File: config.mk
export PLATFORM = asap7
export DESIGN_NAME = branch_resolve_ctrl
export DESIGN_NICKNAME = d
export VERILOG_FILES = /design/src/rtl/branch_ctrl_pkg.sv /design/src/rtl/branch_queue.sv /design/src/rtl/branch_resolve_ctrl.sv
export SDC_FILE = /design/constraint.sdc
export NUM_CORES = 1
export LEC_CHECK = 0
export BUFFER_PORTS_ARGS = -buffer_cell BUFx2_ASAP7_75t_R
export CAP_MARGIN = 25
export CORE_UTILIZATION = 49
export CORNER = TC
export DETAILED_ROUTE_END_ITERATION = 8
export GPL_ROUTABILITY_DRIVEN = 0
export GPL_TIMING_DRIVEN = 0
export MAX_ROUTING_LAYER = M5
export PLACE_DENSITY = 0.8
export SKIP_LAST_GASP = 1
export SYNTH_ARGS = -nofsm -noshare
export SYNTH_HDL_FRONTEND = slang
export SYNTH_HIERARCHICAL = 1
export SYNTH_MINIMUM_KEEP_SIZE = 0
export SYNTH_SLANG_ARGS = --single-unit
File: constraint.sdc
# times in ps, capacitances in fF
create_clock -name clk -period 450 [get_ports clk]
set_input_delay 45 -clock clk [delete_from_list [all_inputs] [get_ports clk]]
set_output_delay 45 -clock clk [all_outputs]
set_load 1 [all_outputs]
File: src/rtl/branch_ctrl_pkg.sv
// ---------------------------------------------------------------------------
// branch_ctrl_pkg
// Shared types and constants for the branch resolution controller.
//   ctrl_state_t   : controller FSM states (RUN, FLUSH)
//   branch_entry_t : one in-flight predicted branch {pc, target, pred}
//   PC_STEP        : byte distance to the sequential (fall-through) PC
//   fallthrough_pc : PC of the instruction after a not-taken branch
// ---------------------------------------------------------------------------
package branch_ctrl_pkg;

    typedef enum logic [0:0] {
        RUN   = 1'b0,
        FLUSH = 1'b1
    } ctrl_state_t;

    typedef struct packed {
        logic [31:0] pc;
        logic [31:0] target;
        logic        pred;
    } branch_entry_t;

    localparam logic [31:0] PC_STEP = 32'd4;

    // Wraps naturally at 2^32, so a branch at the top of the address
    // space falls through to address 0.
    function automatic logic [31:0] fallthrough_pc(input logic [31:0] pc);
        return pc + PC_STEP;
    endfunction

endpackage

File: src/rtl/branch_queue.sv
// ---------------------------------------------------------------------------
// branch_queue
// Circular FIFO holding in-flight predicted branches in program order.
// Ports:
//   clk, reset  : rising-edge clock, synchronous active-high reset
//   push        : write push_entry at the tail
//   pop         : drop the head entry
//   clear       : empty the queue (wins over push and pop)
//   push_entry  : entry to be written
//   head_entry  : oldest entry (meaningful only when occupancy > 0)
//   occupancy   : number of entries held, 0..DEPTH
// The caller guarantees no push when full and no pop when empty.
// ---------------------------------------------------------------------------
module branch_queue
    import branch_ctrl_pkg::*;
#(
    parameter  int DEPTH = 4,
    localparam int PTR_W = $clog2(DEPTH),
    localparam int OCC_W = $clog2(DEPTH) + 1
) (
    input  logic              clk,
    input  logic              reset,
    input  logic              push,
    input  logic              pop,
    input  logic              clear,
    input  branch_entry_t     push_entry,
    output branch_entry_t     head_entry,
    output logic [OCC_W-1:0]  occupancy
);

    branch_entry_t    mem [DEPTH];
    logic [PTR_W-1:0] head_ptr;
    logic [PTR_W-1:0] tail_ptr;

    // DEPTH is a power of two, so pointer increments wrap for free.
    always_ff @(posedge clk) begin
        if (reset || clear) begin
            head_ptr  <= '0;
            tail_ptr  <= '0;
            occupancy <= '0;
        end else begin
            if (push) begin
                tail_ptr <= tail_ptr + PTR_W'(1);
            end
            if (pop) begin
                head_ptr <= head_ptr + PTR_W'(1);
            end
            case ({push, pop})
                2'b10:   occupancy <= occupancy + OCC_W'(1);
                2'b01:   occupancy <= occupancy - OCC_W'(1);
                default: occupancy <= occupancy;
            endcase
        end
    end

    // Storage needs no reset: entries are only read once counted valid.
    always_ff @(posedge clk) begin
        if (push && !clear && !reset) begin
            mem[tail_ptr] <= push_entry;
        end
    end

    assign head_entry = mem[head_ptr];

endmodule

File: src/rtl/branch_resolve_ctrl.sv
// ---------------------------------------------------------------------------
// branch_resolve_ctrl
// Tracks predicted conditional branches from decode, checks the oldest one
// against its execute-stage outcome, trains the predictor and orders a
// flush/redirect with a front-end stall on a mispredict.
// Ports:
//   clk, reset          : rising-edge clock, synchronous active-high reset
//   alloc_valid/ready   : decode hands over one predicted branch
//   alloc_pc/target/pred: branch PC, taken target, issued prediction
//   res_valid/res_taken : execute resolves the oldest in-flight branch
//   pred_update_*       : one-cycle training pulse per resolved branch
//   flush, redirect_pc  : one-cycle flush pulse and fetch redirect address
//   stall               : front-end hold during recovery
//   occupancy           : branches currently in flight
//   mispredict_count    : mispredicts since reset (wraps)
// ---------------------------------------------------------------------------
module branch_resolve_ctrl
    import branch_ctrl_pkg::*;
#(
    parameter  int DEPTH        = 4,
    parameter  int FLUSH_CYCLES = 2,
    localparam int OCC_W        = $clog2(DEPTH) + 1,
    localparam int CNT_W        = $clog2(FLUSH_CYCLES + 1)
) (
    input  logic              clk,
    input  logic              reset,
    input  logic              alloc_valid,
    output logic              alloc_ready,
    input  logic [31:0]       alloc_pc,
    input  logic [31:0]       alloc_target,
    input  logic              alloc_pred,
    input  logic              res_valid,
    input  logic              res_taken,
    output logic              pred_update_valid,
    output logic [31:0]       pred_update_pc,
    output logic              pred_update_taken,
    output logic              flush,
    output logic [31:0]       redirect_pc,
    output logic              stall,
    output logic [OCC_W-1:0]  occupancy,
    output logic [31:0]       mispredict_count
);

    ctrl_state_t      state;
    ctrl_state_t      state_next;
    logic [CNT_W-1:0] flush_cnt;
    logic [CNT_W-1:0] flush_cnt_next;
    logic             run_en;
    branch_entry_t    head_entry;
    branch_entry_t    push_entry;
    logic             alloc_fire;
    logic             resolve_fire;
    logic             mispredict;

    // Ready depends only on registers; run_en keeps it low while reset is
    // held and through the first cycle in which reset is sampled low.
    assign alloc_ready  = run_en && (state == RUN) && (occupancy < OCC_W'(DEPTH));
    assign alloc_fire   = alloc_valid && alloc_ready;
    assign resolve_fire = (state == RUN) && res_valid && (occupancy != '0);
    assign mispredict   = resolve_fire && (res_taken != head_entry.pred);
    assign stall        = (state == FLUSH);

    assign push_entry = '{pc: alloc_pc, target: alloc_target, pred: alloc_pred};

    // A mispredict clears the queue, which also drops a same-cycle alloc.
    branch_queue #(
        .DEPTH (DEPTH)
    ) u_queue (
        .clk        (clk),
        .reset      (reset),
        .push       (alloc_fire),
        .pop        (resolve_fire),
        .clear      (mispredict),
        .push_entry (push_entry),
        .head_entry (head_entry),
        .occupancy  (occupancy)
    );

    // FLUSH lasts FLUSH_CYCLES cycles counting the flush cycle itself, so
    // the counter is loaded with FLUSH_CYCLES-1 and leaves when it hits 0.
    always_comb begin
        state_next     = state;
        flush_cnt_next = flush_cnt;
        case (state)
            RUN: begin
                if (mispredict) begin
                    state_next     = FLUSH;
                    flush_cnt_next = CNT_W'(FLUSH_CYCLES - 1);
                end
            end
            FLUSH: begin
                if (flush_cnt == '0) begin
                    state_next = RUN;
                end else begin
                    flush_cnt_next = flush_cnt - CNT_W'(1);
                end
            end
            default: begin
                state_next     = RUN;
                flush_cnt_next = '0;
            end
        endcase
    end

    always_ff @(posedge clk) begin
        if (reset) begin
            state     <= RUN;
            flush_cnt <= '0;
            run_en    <= 1'b0;
        end else begin
            state     <= state_next;
            flush_cnt <= flush_cnt_next;
            run_en    <= 1'b1;
        end
    end

    // Training, flush and redirect are registered: they appear the cycle
    // after the resolve. PC/taken/redirect hold their last value when idle.
    always_ff @(posedge clk) begin
        if (reset) begin
            pred_update_valid <= 1'b0;
            pred_update_pc    <= '0;
            pred_update_taken <= 1'b0;
            flush             <= 1'b0;
            redirect_pc       <= '0;
            mispredict_count  <= '0;
        end else begin
            pred_update_valid <= resolve_fire;
            flush             <= mispredict;
            if (resolve_fire) begin
                pred_update_pc    <= head_entry.pc;
                pred_update_taken <= res_taken;
            end
            if (mispredict) begin
                redirect_pc      <= res_taken ? head_entry.target
                                              : fallthrough_pc(head_entry.pc);
                mispredict_count <= mispredict_count + 32'd1;
            end
        end
    end

endmodule

# Word-level counts from Yosys, hierarchy flattened
# Memories as Yosys holds them, arrays and structs flattened. A register that Yosys moved wholly into a read port is not among the register bits.
# Index checks and enable logic that the tools add are counted.
# totals
mem_bits_rw	260
out_inout_bits	104
memories	1
in_bits	70
wordCells	55
register_bits	110
# op_classes
eq_ne	5
bitwise_logic	1
order_cmp	1
n_mux	13
addsub	7
reduce_logical	15
# mem_list
name	depth	word_bits	rd	rd_ports_with_merged_regs	wr	line_no	rtl
u_queue.mem	4	65	1	1	1	branch_queue.sv:31	branch_entry_t mem [DEPTH];
# op_table
op	n
$add A32 B1 Y32 const B	1
$add A32 B3 Y32 const B	1
$mux W32	1
$logic_and A1 B1 Y1	8
$mux W2	4
$pmux W3 S2	1
$mux W1	5
$add A2 B1 Y2 const B	2
$ne A2 B2 Y1 const B	2
$pmux W2 S2	1
$add A3 B1 Y3 const B	1
$lt A3 B3 Y1 const B	1
$reduce_bool A3 Y1	1
$sub A3 B1 Y3 const B	1
$eq A2 B1 Y1 const B	1
$eq A2 B2 Y1 const B	1
$logic_not A1 Y1	2
$logic_not A2 Y1	1
$pmux W1 S2	1
$reduce_and A2 Y1	1
$reduce_bool A2 Y1	1
$sub A2 B1 Y2 const B	1
$logic_or A1 B1 Y1	1
$ne A1 B1 Y1	1
$not A1 Y1	1

# Depth between registers and ports, before layout
# Gate-level depths: netlist of the first run.
# logic_depth
depth_word	9
mapped_depth	16
mapped_depth_nobuf	10

# By module
# The synthesis of the first run kept the hierarchy.
# modules_own_cells
module	seq_area_each_um2	area_each_um2	instances	cells_per_inst
branch_queue	78.440	173.065	1	1384
branch_resolve_ctrl	30.035	78.994	1	632

# Worst setup path before layout of the first run
# OpenSTA, ideal clock, no wires.
# synth_path
kind	register to register
start	register (tool-made name)
end	memory u_queue/mem[0][0] (netlist name)
setup_ps	19.8
arrival_ps	466.0
period_less_slack_ps	485.8
n_path_buf	7
stages_incl_launch_ff	16
required_time_ps	430.2
setup_slack_ps	-35.8
cell_sequence	DFFHQNx1 -> BUFx2 -> BUFx2 -> BUFx2 -> OA211x2 -> AO21x1 -> XNOR2x2 -> OR3x1 -> INVx1 -> BUFx2 -> NOR2x2 -> BUFx6f -> AND4x2 -> BUFx6f -> BUFx3 -> AO21x1
# synth_rtl
item	line_no
end: declaration	branch_queue.sv:31

==> metrics.log, run 1 <==
[metrics] GRT Max-Usage Layer: M2
[metrics] nets in the synthesized netlist: roughly 2,100
[metrics] worst min-delay path category: primary input to flop
[metrics] final cell area excluding filler cells: 292 sq um
[metrics] grt ovf: 0
[metrics] Register-to-Register Path Depth: 16
[metrics] critical path start-end classification: flop to flop
[metrics] Synth Register Bits: roughly 370
[metrics] outcome: complete, no violations
[metrics] Max Slew Vio Count: 0
[metrics] Critical Path End Type: flop
[metrics] drt via density: 7.50
[metrics] critical path peak fanout: 7
[metrics] cell area after technology mapping: between 200 and 300 sq um
[metrics] initial drt markers: roughly 420
[metrics] DRC errors left: 0
[metrics] Max stage delay cell, worst path: DFFHQNx1_ASAP7_75t_R
[metrics] all-layer global routing usage: 0.154
[metrics] setup slack, reg-to-reg: approximately 1.7 ps
[metrics] Min-Delay Startpoint: alloc_target[31]
[metrics] Cell Int Power: slightly above 3 mW
[metrics] depth of the CTS H-tree: 1
[metrics] tightest slew margin relative to the limit: 0.775
[metrics] dpl hpwl: between 4000 and 5000 um
[metrics] die extent in x: 24.7 um
[metrics] sequential element share of the synthesized area: 0.430
[metrics] capture endpoint of the worst hold path: u_queue/mem[1][32]
[metrics] largest clock skew in the final design: around 11 ps
[metrics] initial standard-cell utilization of the core: 0.497
[metrics] buffer levels on the longest clock path: 3
[metrics] Sw Pwr: approximately 1.5 mW
[metrics] count of buffer and inverter cells on the critical path: 8
[metrics] Clk pin slew, worst setup/hold paths: ~19 ps
[metrics] DRT Pass-1 Iters: 4
[metrics] synth warn: 33
[metrics] share of cells above drive strength 1: 0.312
[metrics] number of distinct library cells after synthesis: 34
[metrics] Antenna diodes: 0
[metrics] combined flip-flop and latch cell area: about 110 sq um
[metrics] fin crit share: 0.996
[metrics] Leakage Power: around 280 nW
[metrics] area occupied by multi-input gates: between 100 and 150 sq um
[metrics] crit path launch type: flop
[metrics] M4 track demand over resource: 0.0323
[metrics] number of nets with antenna violations after routing: 0
[metrics] CTS buffer count: 21
[metrics] worst slack on hold paths: between 6 and 7 ps
[metrics] total of fill cells in the finished design: around 2,500
[metrics] mean instance size in the synthesized netlist: 0.125 sq um
[metrics] global routing M3 resource utilization: 0.248
[metrics] critical path data required time: roughly 540 ps
[metrics] number of placed I/O pins: about 170
[metrics] first-pass GRT wire length: between 9000 and 10,000 um
[metrics] RSZ-0062 raised after global routing: true
[metrics] overall power after layout: ~4.5 mW
[metrics] pre-CTS setup slack: -88.5 ps
[metrics] number of cells on the worst hold path: 4
[metrics] via count of the first global-routing pass: around 17,000
[metrics] FFs w/ async S/R, synth: 0
[metrics] cell class contributing the biggest share of worst-path delay: buffers and inverters
[metrics] number of maximum-capacitance constraint violations: 0
[metrics] number of instances in the synthesized netlist: 2,016
[metrics] time the worst path needs with I/O delays and setup: between 400 and 500 ps
[metrics] peak ir drop on the vdd network: between 5 and 6 mV
[metrics] power per unit of standard cell area: about 15,000 nW/um^2
[metrics] final standard cell utilization of the core: 0.576
[metrics] number of vias after detailed routing: ~19,000
[metrics] area of the core: slightly above 500 sq um
[metrics] Switching Share: 0.326
[metrics] data arrival at the endpoint of the critical path: roughly 540 ps
[metrics] largest net degree at the start of global routing: 26
[metrics] Sequential Power Share: 0.420
[metrics] Cell Rows: 83
[metrics] dominant register cell in the synthesized netlist: DFFHQNx1_ASAP7_75t_R
[metrics] number of sinks handled by clock tree synthesis: between 300 and 400
[metrics] # nets final: 2,427
[metrics] number of I/O port buffers: ~170
[metrics] Clk Tree Root Cell: BUFx8_ASAP7_75t_R
[metrics] die area: ~610 sq um
[metrics] CTS tree: done
[metrics] endpoint of the lowest-slack register-to-register path: u_queue/mem[0][17]
[metrics] layout overhead on the synthesized area: 15.9%
[metrics] M2 GRT Util: 0.274
[metrics] chain of cells forming the critical path: BUFx6f -> BUFx12f -> BUFx12f -> OA211x2 -> AO21x1 -> XNOR2x2 -> OR3x1 -> INVx3 -> NOR2x2 -> BUFx6f -> AND4x2 -> BUFx6f -> BUFx12f -> BUFx4f -> NOR2x1 -> AO21x1
[metrics] Clk network pwr share: 0.175
[metrics] highest cell delay on the worst timing path: 54 ps
[metrics] Comb power frac: 0.405
[metrics] final worst setup slack: around 1.7 ps
[metrics] number of failing hold endpoints at the final stage: 0
[metrics] Chip Height: between 20 and 25 um
[metrics] Highest Clock Rate: approximately 2.2 GHz
[metrics] routed wirelength normalized by instance count: around 2.4 um
[metrics] latest clock arrival within the worst-skew pair: between 90 and 100 ps
[metrics] placement-stage cell area: roughly 270 sq um
[metrics] actual transition at the worst max-transition pin: 72.1 ps
[metrics] Final setup violation count: 0
[metrics] wire length reported by the detailed router: 6190 um
## power by group through the flow
stage               clock network (mW)  registers, mW  logic [mW]
floorplan                            0           1.90        1.43
detailed placement                   0           1.92        1.75
global placement                     0           1.91        1.73
finish                           0.783           1.88        1.82
CTS                              0.783           1.88        1.79
global route                     0.811           1.90        1.89
## state kept, by name, indices dropped and copies added (netlist names), named ones only
register / count
u_queue/occupancy: 3
mispredict_count: 32
stall: 1
run_en: 1
redirect_pc: 32
u_queue/tail_ptr: 2
pred_update_taken: 1
pred_update_pc: 32
pred_update_valid: 1
flush: 1
u_queue/head_ptr: 2
flush_cnt: 2
u_queue/mem: 260
## repair_timing
action                                  4_1_cts  5_1_grt
hold endpoints to repair                    261        0
resized for setup                            30       18
gates cloned                                  2        2
setup buffers                                 7        4
endpoints found under the setup margin      291      176
pin swaps                                     1        2
hold buffers                                131        0
## area by class of cell
type	instances	share of cell area
plain buffers	141	0.0491
flip-flops and latches	372	0.371
clock inverters	6	0.00329
multi-input cells	1255	0.411
repair buffers	319	0.0811
clock buffers	32	0.0302
inverters	247	0.0371
well taps	166	0.0166
## metrics by stage
step	instances	TNS, ps
finish	2538	0
detailed placement	2355	-19879
CTS	2532	0
global route	2538	-44.2
global placement	2355	-19237
floorplan	2016	0
## placed cells by master, fill, tap and decap left out, drive strengths merged
cell type / Yosys / routed
AND2: 29 / 29
AND3: 27 / 27
AND4: 25 / 25
AND5: 8 / 8
AO21: 445 / 445
AO22: 1 / 1
AO221: 3 / 3
AO32: 4 / 4
AOI21: 4 / 4
AOI211: 5 / 5
BUF: 142 / 492
CKINVDC: 0 / 1
DFFHQN: 372 / 372
INV: 247 / 252
NAND2: 90 / 90
NOR2: 332 / 332
NOR3: 3 / 3
OA21: 24 / 24
OA211: 130 / 130
OAI21: 11 / 11
OR2: 10 / 10
OR3: 30 / 30
OR4: 19 / 19
OR5: 10 / 10
XNOR2: 33 / 33
XOR2: 12 / 12
## synthesized netlist by cell type (all sizes together), types with 11 or more instances
| cell type | n | share of area |
|---|---|---|
| AO21 | 445 | 0.15 |
| OA21 | 24 | 0.0097 |
| XOR2 | 12 | 0.0076 |
| NAND2 | 90 | 0.031 |
| OR3 | 30 | 0.010 |
| AND3 | 27 | 0.0095 |
| DFFHQN | 372 | 0.43 |
| BUF | 142 | 0.050 |
| OR4 | 19 | 0.0078 |
| NOR2 | 332 | 0.12 |
| INV | 247 | 0.043 |
| OA211 | 130 | 0.060 |
| XNOR2 | 33 | 0.021 |
| OAI21 | 11 | 0.0051 |
| AND4 | 25 | 0.010 |
| AND2 | 29 | 0.010 |
## logic make-up after synthesis
group	share of synthesized area
compound gates	0.239
xor+xnor	0.0291
flops	0.430
buf+inv	0.0933
simple gates	0.208
## how the worst max path moves through the flow
stage / startpoint / end / slack, ps / cells after the start
after floorplan: flop / u_queue/mem[0][0] / 2 / 15
after global placement: flop / u_queue/mem[0][20] / -86 / 15
after detailed placement: flop / u_queue/mem[0][39] / -88 / 15
after CTS: flop / redirect_pc[29] / 3 / 12
after global routing: flop / u_queue/mem[0][11] / -3 / 16
final: flop / u_queue/mem[0][17] / 2 / 16
## worst min-delay path, cell delays in order
cell                delay, ps
BUFx2_ASAP7_75t_R          15
BUFx2_ASAP7_75t_R          17
BUFx2_ASAP7_75t_R          20
AO21x1_ASAP7_75t_R         21
## layer usage
| metal | share of wire | wire length [um] |
|---|---|---|
| M6 | 0 | 0 |
| M7 | 0 | 0 |
| M3 | 0.49 | 3050 |
| M5 | 0.025 | 152 |
| M2 | 0.36 | 2210 |
| M4 | 0.13 | 780 |
(Power assumes the default switching activity.)
==> run 2: changes to the inputs <==
--- a/config.mk
+++ b/config.mk
@@ -5,6 +5,7 @@
 export SDC_FILE = /design/constraint.sdc
 export NUM_CORES = 1
 export LEC_CHECK = 0
+export ABC_AREA = 1
 export BUFFER_PORTS_ARGS = -buffer_cell BUFx2_ASAP7_75t_R
 export CAP_MARGIN = 25
 export CORE_UTILIZATION = 49
==> run 2 against run 1 <==
Critical endpoint is now redirect_pc[10]. Clock-buffer cell count grew 3. Worst setup slack better by 3.8 ps. Combinational power grew 22%. Non-clock buffer count increased by 7. Register-to-register slack improved by 4 ps. Area after synthesis rose by 14%. Sequential share of layout area is 4.0 points lower. Die area rose by 13%. Routed wire length is 8.1% higher. Largest cell class unchanged. Highest routed layer unchanged.
==> metrics.log, run 2 <==
[metrics] Highest Clock Rate: 2.25 GHz (+0.85%)
[metrics] combined flip-flop and latch cell area: 108 sq um (unchanged)
[metrics] Synth Register Bits: 372 (unchanged)
[metrics] cell area after technology mapping: 287 sq um (+14%)
[metrics] nets in the synthesized netlist: 2,509 (+20%)
[metrics] share of cells above drive strength 1: 0.258 (-0.0547)
[metrics] routed wirelength normalized by instance count: 2.25 um (-7.7%)
[metrics] time the worst path needs with I/O delays and setup: 445 ps (-3.77 ps)
[metrics] placement-stage cell area: 305 sq um (+13%)
[metrics] layout overhead on the synthesized area: 14.0%
[metrics] DRC errors left: 0 (unchanged)
[metrics] wire length reported by the detailed router: 6700 um (+8.1%)
[metrics] cell with the most instances after synthesis: INVx1_ASAP7_75t_R
[metrics] Cell Int Power: 2.88 mW (-4.7%)
[metrics] largest clock skew in the final design: 11.5 ps (+0.824 ps)
[metrics] peak ir drop on the vdd network: 4.81 mV (-14%)
[metrics] Leakage Power: 308 nW (+11%)
[metrics] RSZ-0062 raised after global routing: false
[metrics] Clk Tree Root Cell: BUFx8_ASAP7_75t_R
[metrics] tightest slew margin relative to the limit: 0.747 (-0.0278)
[metrics] Sequential Power Share: 0.367 (-0.053)
[metrics] Critical Path End Type: flop
[metrics] Final setup violation count: 0 (unchanged)
[metrics] CTS buffer count: 21 (unchanged)
[metrics] actual transition at the worst max-transition pin: 81.0 ps (+8.91 ps)
[metrics] simple-gate share of the synthesized area: 0.230 (+0.0213)
[metrics] final standard cell utilization of the core: 0.565 (-0.0113)
[metrics] area of the core: 580 sq um (+14%)
[metrics] number of vias after detailed routing: 21,000 (+11%)
[metrics] worst min-delay path category: primary input to flop
[metrics] top register by number of flip-flops: u_queue/mem
[metrics] post-route insts no fill: 2,972 (+17%)
[metrics] initial standard-cell utilization of the core: 0.495 (-0.00167)
[metrics] Setup TNS: 0 ps (unchanged)
[metrics] Sw Pwr: 1.81 mW (+24%)
[metrics] depth of the CTS H-tree: 1 (unchanged)
[metrics] all-layer global routing usage: 0.151 (-0.00285)
[metrics] via count of the first global-routing pass: 19,500 (+13%)
[metrics] sequential element share of the synthesized area: 0.377 (-0.0529)
[metrics] library cell occupying the most area in the post-synthesis netlist: DFFHQNx1_ASAP7_75t_R
[metrics] Max Slew Vio Count: 0 (unchanged)
[metrics] first-pass GRT wire length: 10,200 um (+9.7%)
[metrics] top-area cell type share of the netlist area: 0.377 (-0.0529)
[metrics] FFs w/ async S/R, synth: 0 (unchanged)
[metrics] XOR/XNOR Fraction of Synth Area: 0.00340 (-0.0257)
[metrics] die extent in x: 26.2 um (+6.2%)
[metrics] number of flip-flops under the largest register name: 260 (unchanged)
[metrics] commonest cells after routing, fill and taps aside: 406 x INVx1_ASAP7_75t_R, 385 x BUFx2_ASAP7_75t_R, 372 x DFFHQNx1_ASAP7_75t_R
[metrics] leading cell type in the layout, fill and taps excluded: INVx1_ASAP7_75t_R
[metrics] synth warn: 33 (unchanged)
[metrics] data arrival at the endpoint of the critical path: 525 ps (-12 ps)
[metrics] dominant combinational cell family by area after synthesis: compound AO/OA/AOI/OAI gates
[metrics] # nets final: 2,849 (+17%)
[metrics] drt via density: 7.08 (-5.6%)
[metrics] total of fill cells in the finished design: 2,885 (+14%)
[metrics] number of instances in the placed design: 2,789 (+18%)
[metrics] Switching Share: 0.386 (+0.0606)
[metrics] crit path launch type: flop
[metrics] grt ovf: 0 (unchanged)
[metrics] number of maximum-capacitance constraint violations: 0 (unchanged)
[metrics] Clk pin slew, worst setup/hold paths: 18 ps (about the same)
[metrics] outcome: complete, no violations
[metrics] initial drt markers: 445 (+5.7%)
[metrics] number of nets with antenna violations after routing: 0 (unchanged)
[metrics] number of instances in the synthesized netlist: 2,439 (+21%)
[metrics] DRT Pass-1 Iters: 6 (+2)
[metrics] final cell area excluding filler cells: 328 sq um (+12%)
[metrics] number of placed I/O pins: 174 (unchanged)
[metrics] CTS tree: done
[metrics] compound-gate portion of the synthesized area: 0.280 (+0.0408)
[metrics] critical path data required time: 530 ps (-9 ps)
[metrics] Chip Height: 26.2 um (+6.2%)
[metrics] die area: 687 sq um (+13%)
[metrics] latest clock arrival within the worst-skew pair: 96 ps (about the same)
[metrics] Comb power frac: 0.472 (+0.067)
[metrics] number of failing hold endpoints at the final stage: 0 (unchanged)
[metrics] number of I/O port buffers: 172 (-0.58%)
[metrics] number of sinks handled by clock tree synthesis: 372 (unchanged)
[metrics] number of distinct library cells after synthesis: 34 (unchanged)
[metrics] cell types occupying the most area after synthesis: DFFHQNx1_ASAP7_75t_R 38%, NAND2x1_ASAP7_75t_R 9.4%, AO21x1_ASAP7_75t_R 9.2%
[metrics] fin crit share: 0.988 (-0.00839)
[metrics] power per unit of standard cell area: 14,300 nW/um^2 (-6.6%)
[metrics] dominant register cell in the synthesized netlist: DFFHQNx1_ASAP7_75t_R
[metrics] buffer levels on the longest clock path: 3 (unchanged)
[metrics] critical path peak fanout: 19 (+12)
[metrics] top post-synthesis cells by count: 407 x INVx1_ASAP7_75t_R, 372 x DFFHQNx1_ASAP7_75t_R, 309 x NAND2x1_ASAP7_75t_R
[metrics] largest net degree at the start of global routing: 24 (-7.7%)
[metrics] mean instance size in the synthesized netlist: 0.118 sq um (-5.8%)
[metrics] Clk network pwr share: 0.161 (-0.014)
[metrics] critical path start-end classification: flop to flop
[metrics] Antenna diodes: 0 (unchanged)
[metrics] Cell Rows: 89 (+7.2%)
[metrics] dpl hpwl: 5200 um (+15%)
[metrics] area occupied by multi-input gates: 148 sq um (+23%)
[metrics] post-synthesis share of cell area spent on full adders, half adders and majority gates: 0 (unchanged)
-- run 2: changes by cell type in the layout (fill, tap and decap cells not counted), moves of 104 or more --
| cell | change |
|---|---|
| INVx1_ASAP7_75t_R | +160 |
| OAI21x1_ASAP7_75t_R | +165 |
| AO21x1_ASAP7_75t_R | -140 |
| AOI21x1_ASAP7_75t_R | +164 |
| OA211x2_ASAP7_75t_R | -126 |
| NOR2x1_ASAP7_75t_R | -105 |
| OA21x2_ASAP7_75t_R | +104 |
| NAND2x1_ASAP7_75t_R | +214 |
-- run 2: cell type report --
| class | count | area share |
|---|---|---|
| well taps | 178 | 0.0158 |
| clock buffers | 35 | 0.0267 |
| multi-input cells | 1505 | 0.451 |
| flip-flops and latches | 372 | 0.331 |
| repair buffers | 319 | 0.0717 |
| plain buffers | 148 | 0.0472 |
| clock inverters | 3 | 0.000890 |
| inverters | 412 | 0.0554 |
-- run 2: per-layer routing --
layer / vias up / GRT usage / routed length [um]
M2: 11200 / 0.275 / 2480
M5: 0 / 0.0188 / 169
M4: 158 / 0.0269 / 788
M1: 8353 / - / -
M3: 1274 / 0.242 / 3260
M7: - / - / 0
M6: 0 / - / 0
-- run 2: metrics by stage --
stage | worst slack, ps | power (mW) | hold slack [ps]
after floorplan | 14.0 | 3.47 | 51.1
after global placement | -82.2 | 3.86 | 52.4
after detailed placement | -85.4 | 3.89 | 52.9
after CTS | 0.0927 | 4.65 | 0.322
after global routing | 0.376 | 4.83 | 1.06
final | 5.45 | 4.70 | 1.59
-- run 2: cell families (layout without fill, tap and decap cells) --
kind of cell,Yosys count,in the layout
buffers and inverters,562,917
and+or+nand+nor,720,720
DFF,372,372
xor gates and xnor gates,6,6
AOI/OAI and AO/OA,779,779
-- run 2: final timing paths --
| kind | cells after the start | slack, ps | start | end |
|---|---|---|---|---|
| hold reg to reg | 1 | 53 | u_queue/mem[0][54] | u_queue/mem[0][54] |
| setup / recovery | 13 | 5 | flop | redirect_pc[10] |
| setup reg to reg | 13 | 5 | flop | redirect_pc[10] |
| hold / removal | 4 | 2 | alloc_target[3] | u_queue/mem[2][4] |
-- run 2: critical path, stage by stage (launching register included) --
cell and delay [ps]:
DFFHQNx1_ASAP7_75t_R 66, BUFx3_ASAP7_75t_R 30, BUFx6f_ASAP7_75t_R 23, BUFx4f_ASAP7_75t_R 35, AO21x1_ASAP7_75t_R 23, AO21x1_ASAP7_75t_R 24
NAND2x1_ASAP7_75t_R 37, NAND2x1_ASAP7_75t_R 24, NOR2x2_ASAP7_75t_R 29, NAND2x2_ASAP7_75t_R 24, BUFx3_ASAP7_75t_R 26, XOR2x2_ASAP7_75t_R 28
NOR2x1_ASAP7_75t_R 17, OA21x2_ASAP7_75t_R 27
-- run 2: timing repair --
action	CTS	global route
endpoints found under the setup margin	280	218
setup buffers	4	8
endpoints found under the hold margin	195	0
hold buffers	134	0
gates resized for setup	37	28
cloned	1	0
pin swaps	2	11
-- run 2: power by group through the flow --
stage	clock network [mW]	registers (mW)	logic, mW
global route	0.781	1.74	2.31
global placement	0	1.76	2.10
floorplan	0	1.74	1.73
detailed placement	0	1.76	2.13
finish	0.755	1.72	2.22
CTS	0.754	1.73	2.17
==> run 3: changes to the inputs <==
==> constraint.sdc (replaced) <==
# times in ps, capacitances in fF
create_clock -name clk -period 450 [get_ports clk]
set_input_delay 90 -clock clk [delete_from_list [all_inputs] [get_ports clk]]
set_output_delay 90 -clock clk [all_outputs]
set_load 1 [all_outputs]
==> run 3 against run 2 <==
Final area down 3.0%. Hold slack gained 15 ps. Routed wire length fell by 0.82%. Combinational power barely moved. Via count down 2.5%. Highest routed layer unchanged. Critical path depth increased by 2. Global-route usage down 0.24 points.
==> metrics.log, run 3 (synthesis results as in run 2) <==
[metrics] via count of the first global-routing pass: 18,800 (-3.4%)
[metrics] Highest Clock Rate: 2.26 GHz (+0.59%)
[metrics] overall power after layout: 4.68 mW (-0.43%)
[metrics] post-route insts no fill: 2,838 (-4.5%)
[metrics] number of I/O port buffers: 172 (unchanged)
[metrics] number of nets with antenna violations after routing: 0 (unchanged)
[metrics] Clk pin slew, worst setup/hold paths: 20 ps (+2 ps)
[metrics] Chip Height: 26.2 um (unchanged)
[metrics] number of maximum-capacitance constraint violations: 0 (unchanged)
[metrics] drt via density: 7.22 (+2.1%)
[metrics] number of failing hold endpoints at the final stage: 0 (unchanged)
[metrics] initial standard-cell utilization of the core: 0.495 (unchanged)
[metrics] total of fill cells in the finished design: 2,865 (-0.69%)
[metrics] DRC errors left: 0 (unchanged)
[metrics] final worst setup slack: 8.08 ps (+2.62 ps)
[metrics] latest clock arrival within the worst-skew pair: 96 ps (about the same)
[metrics] hold-fix buffers at CTS: 0 (-100%)
[metrics] data arrival at the endpoint of the critical path: 515 ps (-10 ps)
[metrics] grt ovf: 0 (unchanged)
[metrics] number of sinks handled by clock tree synthesis: 372 (unchanged)
[metrics] Max Slew Vio Count: 0 (unchanged)
[metrics] CTS buffer count: 21 (unchanged)
[metrics] Critical Path End Type: flop
[metrics] initial drt markers: 409 (-8.1%)
[metrics] top register by number of flip-flops: u_queue/mem
[metrics] endpoint of the lowest-slack register-to-register path: redirect_pc[25]
[metrics] DRT Pass-1 Iters: 6 (unchanged)
[metrics] wire length reported by the detailed router: 6640 um (-0.82%)
[metrics] time the worst path needs with I/O delays and setup: 442 ps (-2.62 ps)
[metrics] peak ir drop on the vdd network: 4.80 mV (-0.18%)
[metrics] die extent in x: 26.2 um (unchanged)
[metrics] detailed-routing wirelength on M2: 2460 um (-0.85%)
[metrics] routed wirelength normalized by instance count: 2.34 um (+3.9%)
[metrics] Register-to-Register Path Depth: 15 (+2)
[metrics] critical path data required time: 523 ps (-7 ps)
[metrics] all-layer global routing usage: 0.149 (-0.00236)
[metrics] area occupied by multi-input gates: 148 sq um (unchanged)
[metrics] actual transition at the worst max-transition pin: 81.3 ps (+0.383 ps)
[metrics] tightest slew margin relative to the limit: 0.746 (-0.00120)
[metrics] fin crit share: 0.982 (-0.00583)
[metrics] dpl hpwl: 5200 um (unchanged)
[metrics] largest net degree at the start of global routing: 24 (unchanged)
[metrics] RSZ-0062 raised after global routing: false
[metrics] Leakage Power: 299 nW (-3.0%)
[metrics] Clk Tree Root Cell: BUFx8_ASAP7_75t_R
[metrics] power per unit of standard cell area: 14,700 nW/um^2 (+2.6%)
[metrics] depth of the CTS H-tree: 1 (unchanged)
[metrics] share of cells above drive strength 1: 0.220 (-0.0374)
[metrics] buffer levels on the longest clock path: 3 (unchanged)
[metrics] Antenna diodes: 0 (unchanged)
[metrics] worst min-delay path category: primary input to flop
[metrics] commonest cells after routing, fill and taps aside: 406 x INVx1_ASAP7_75t_R, 372 x DFFHQNx1_ASAP7_75t_R, 304 x NAND2x1_ASAP7_75t_R
[metrics] first-pass GRT wire length: 9980 um (-1.8%)
[metrics] outcome: complete, no violations
[metrics] Final setup violation count: 0 (unchanged)
[metrics] area of the core: 580 sq um (unchanged)
[metrics] Cell Rows: 89 (unchanged)
[metrics] pre-CTS setup slack: -85.4 ps (unchanged)
[metrics] largest clock skew in the final design: 11.5 ps (-0.00270 ps)
[metrics] placement-stage cell area: 305 sq um (unchanged)
[metrics] setup slack, reg-to-reg: 8 ps (+3 ps)
[metrics] number of vias after detailed routing: 20,500 (-2.5%)
[metrics] number of flip-flops under the largest register name: 260 (unchanged)
[metrics] critical path peak fanout: 19 (unchanged)
[metrics] final standard cell utilization of the core: 0.548 (-0.0168)
[metrics] number of placed I/O pins: 174 (unchanged)
[metrics] # nets final: 2,715 (-4.7%)
[metrics] endpoint of the worst setup timing path: redirect_pc[25]
[metrics] amount of wire on M4 after detailed routing: 806 um (+2.3%)
[metrics] Setup TNS: 0 ps (unchanged)
[metrics] CTS tree: done
[metrics] critical path start-end classification: flop to flop
[metrics] combined flip-flop and latch cell area: 108 sq um (unchanged)
[metrics] final cell area excluding filler cells: 318 sq um (-3.0%)
[metrics] number of instances in the placed design: 2,789 (unchanged)
[metrics] layout overhead on the synthesized area: 10.6%
[metrics] die area: 687 sq um (unchanged)
[metrics] crit path launch type: flop
[metrics] routed wire length on M3: 3190 um (-2.2%)
[metrics] leading cell type in the layout, fill and taps excluded: INVx1_ASAP7_75t_R
[metrics] worst slack on hold paths: 16.2 ps (+14.6 ps)
## run 3: cell types whose count changed in the layout (fill, tap and decap cells not counted)
cell               before  now
BUFx2_ASAP7_75t_R     385  251
## run 3: repair_timing
action | in CTS | in global routing
setup endpoints to repair | 280 | 216
setup buffers | 4 | 8
cloned | 1 | 0
resized for setup | 37 | 28
pin swaps | 2 | 11
## run 3: layout make-up
| class | count | share of cell area |
|---|---|---|
| Buffer | 148 | 0.0486 |
| Multi-Input combinational cell | 1505 | 0.465 |
| Clock buffer | 35 | 0.0275 |
| Inverter | 412 | 0.0571 |
| Tap cell | 178 | 0.0163 |
| Timing Repair Buffer | 185 | 0.0432 |
| Sequential cell | 372 | 0.341 |
| Clock inverter | 3 | 0.000918 |
## run 3: where the power goes
part	leakage [nW]	switching (mW)	internal, mW
combinational	202	1.29	0.904
sequential	83.0	0.168	1.56
clock	13.8	0.350	0.407
## run 3: critical path: stages, from the launching register on
cell and delay, ps:
DFFHQNx1_ASAP7_75t_R 67, BUFx3_ASAP7_75t_R 28, BUFx6f_ASAP7_75t_R 24, BUFx4f_ASAP7_75t_R 33, AO21x1_ASAP7_75t_R 22, AO21x1_ASAP7_75t_R 21, NAND2x1_ASAP7_75t_R 27, NAND2x1_ASAP7_75t_R 30
NOR2x1_ASAP7_75t_R 22, NAND2x1_ASAP7_75t_R 20, NOR2x1_ASAP7_75t_R 28, INVx1_ASAP7_75t_R 24, OAI21x1_ASAP7_75t_R 14, NAND2x1_ASAP7_75t_R 17, OAI21x1_ASAP7_75t_R 13, AOI21x1_ASAP7_75t_R 13
## run 3: how the worst min path moves through the flow
stage,startpoint,depth (start not counted),slack [ps],endpoint
after floorplan,u_queue/mem[0][0],1,51,u_queue/mem[0][0]
after global placement,u_queue/mem[0][58],1,52,u_queue/mem[0][58]
after detailed placement,u_queue/mem[0][20],1,53,u_queue/mem[0][20]
after CTS,alloc_target[22],3,13,u_queue/mem[0][23]
after global routing,alloc_pc[0],3,13,u_queue/mem[0][33]
final,alloc_pc[0],3,16,u_queue/mem[0][33]
## run 3: per-layer routing
layer,GRT usage,share of wire
M7,-,0
M6,-,0
M5,0.0209,0.028
M4,0.0297,0.12
M3,0.235,0.48
M2,0.269,0.37
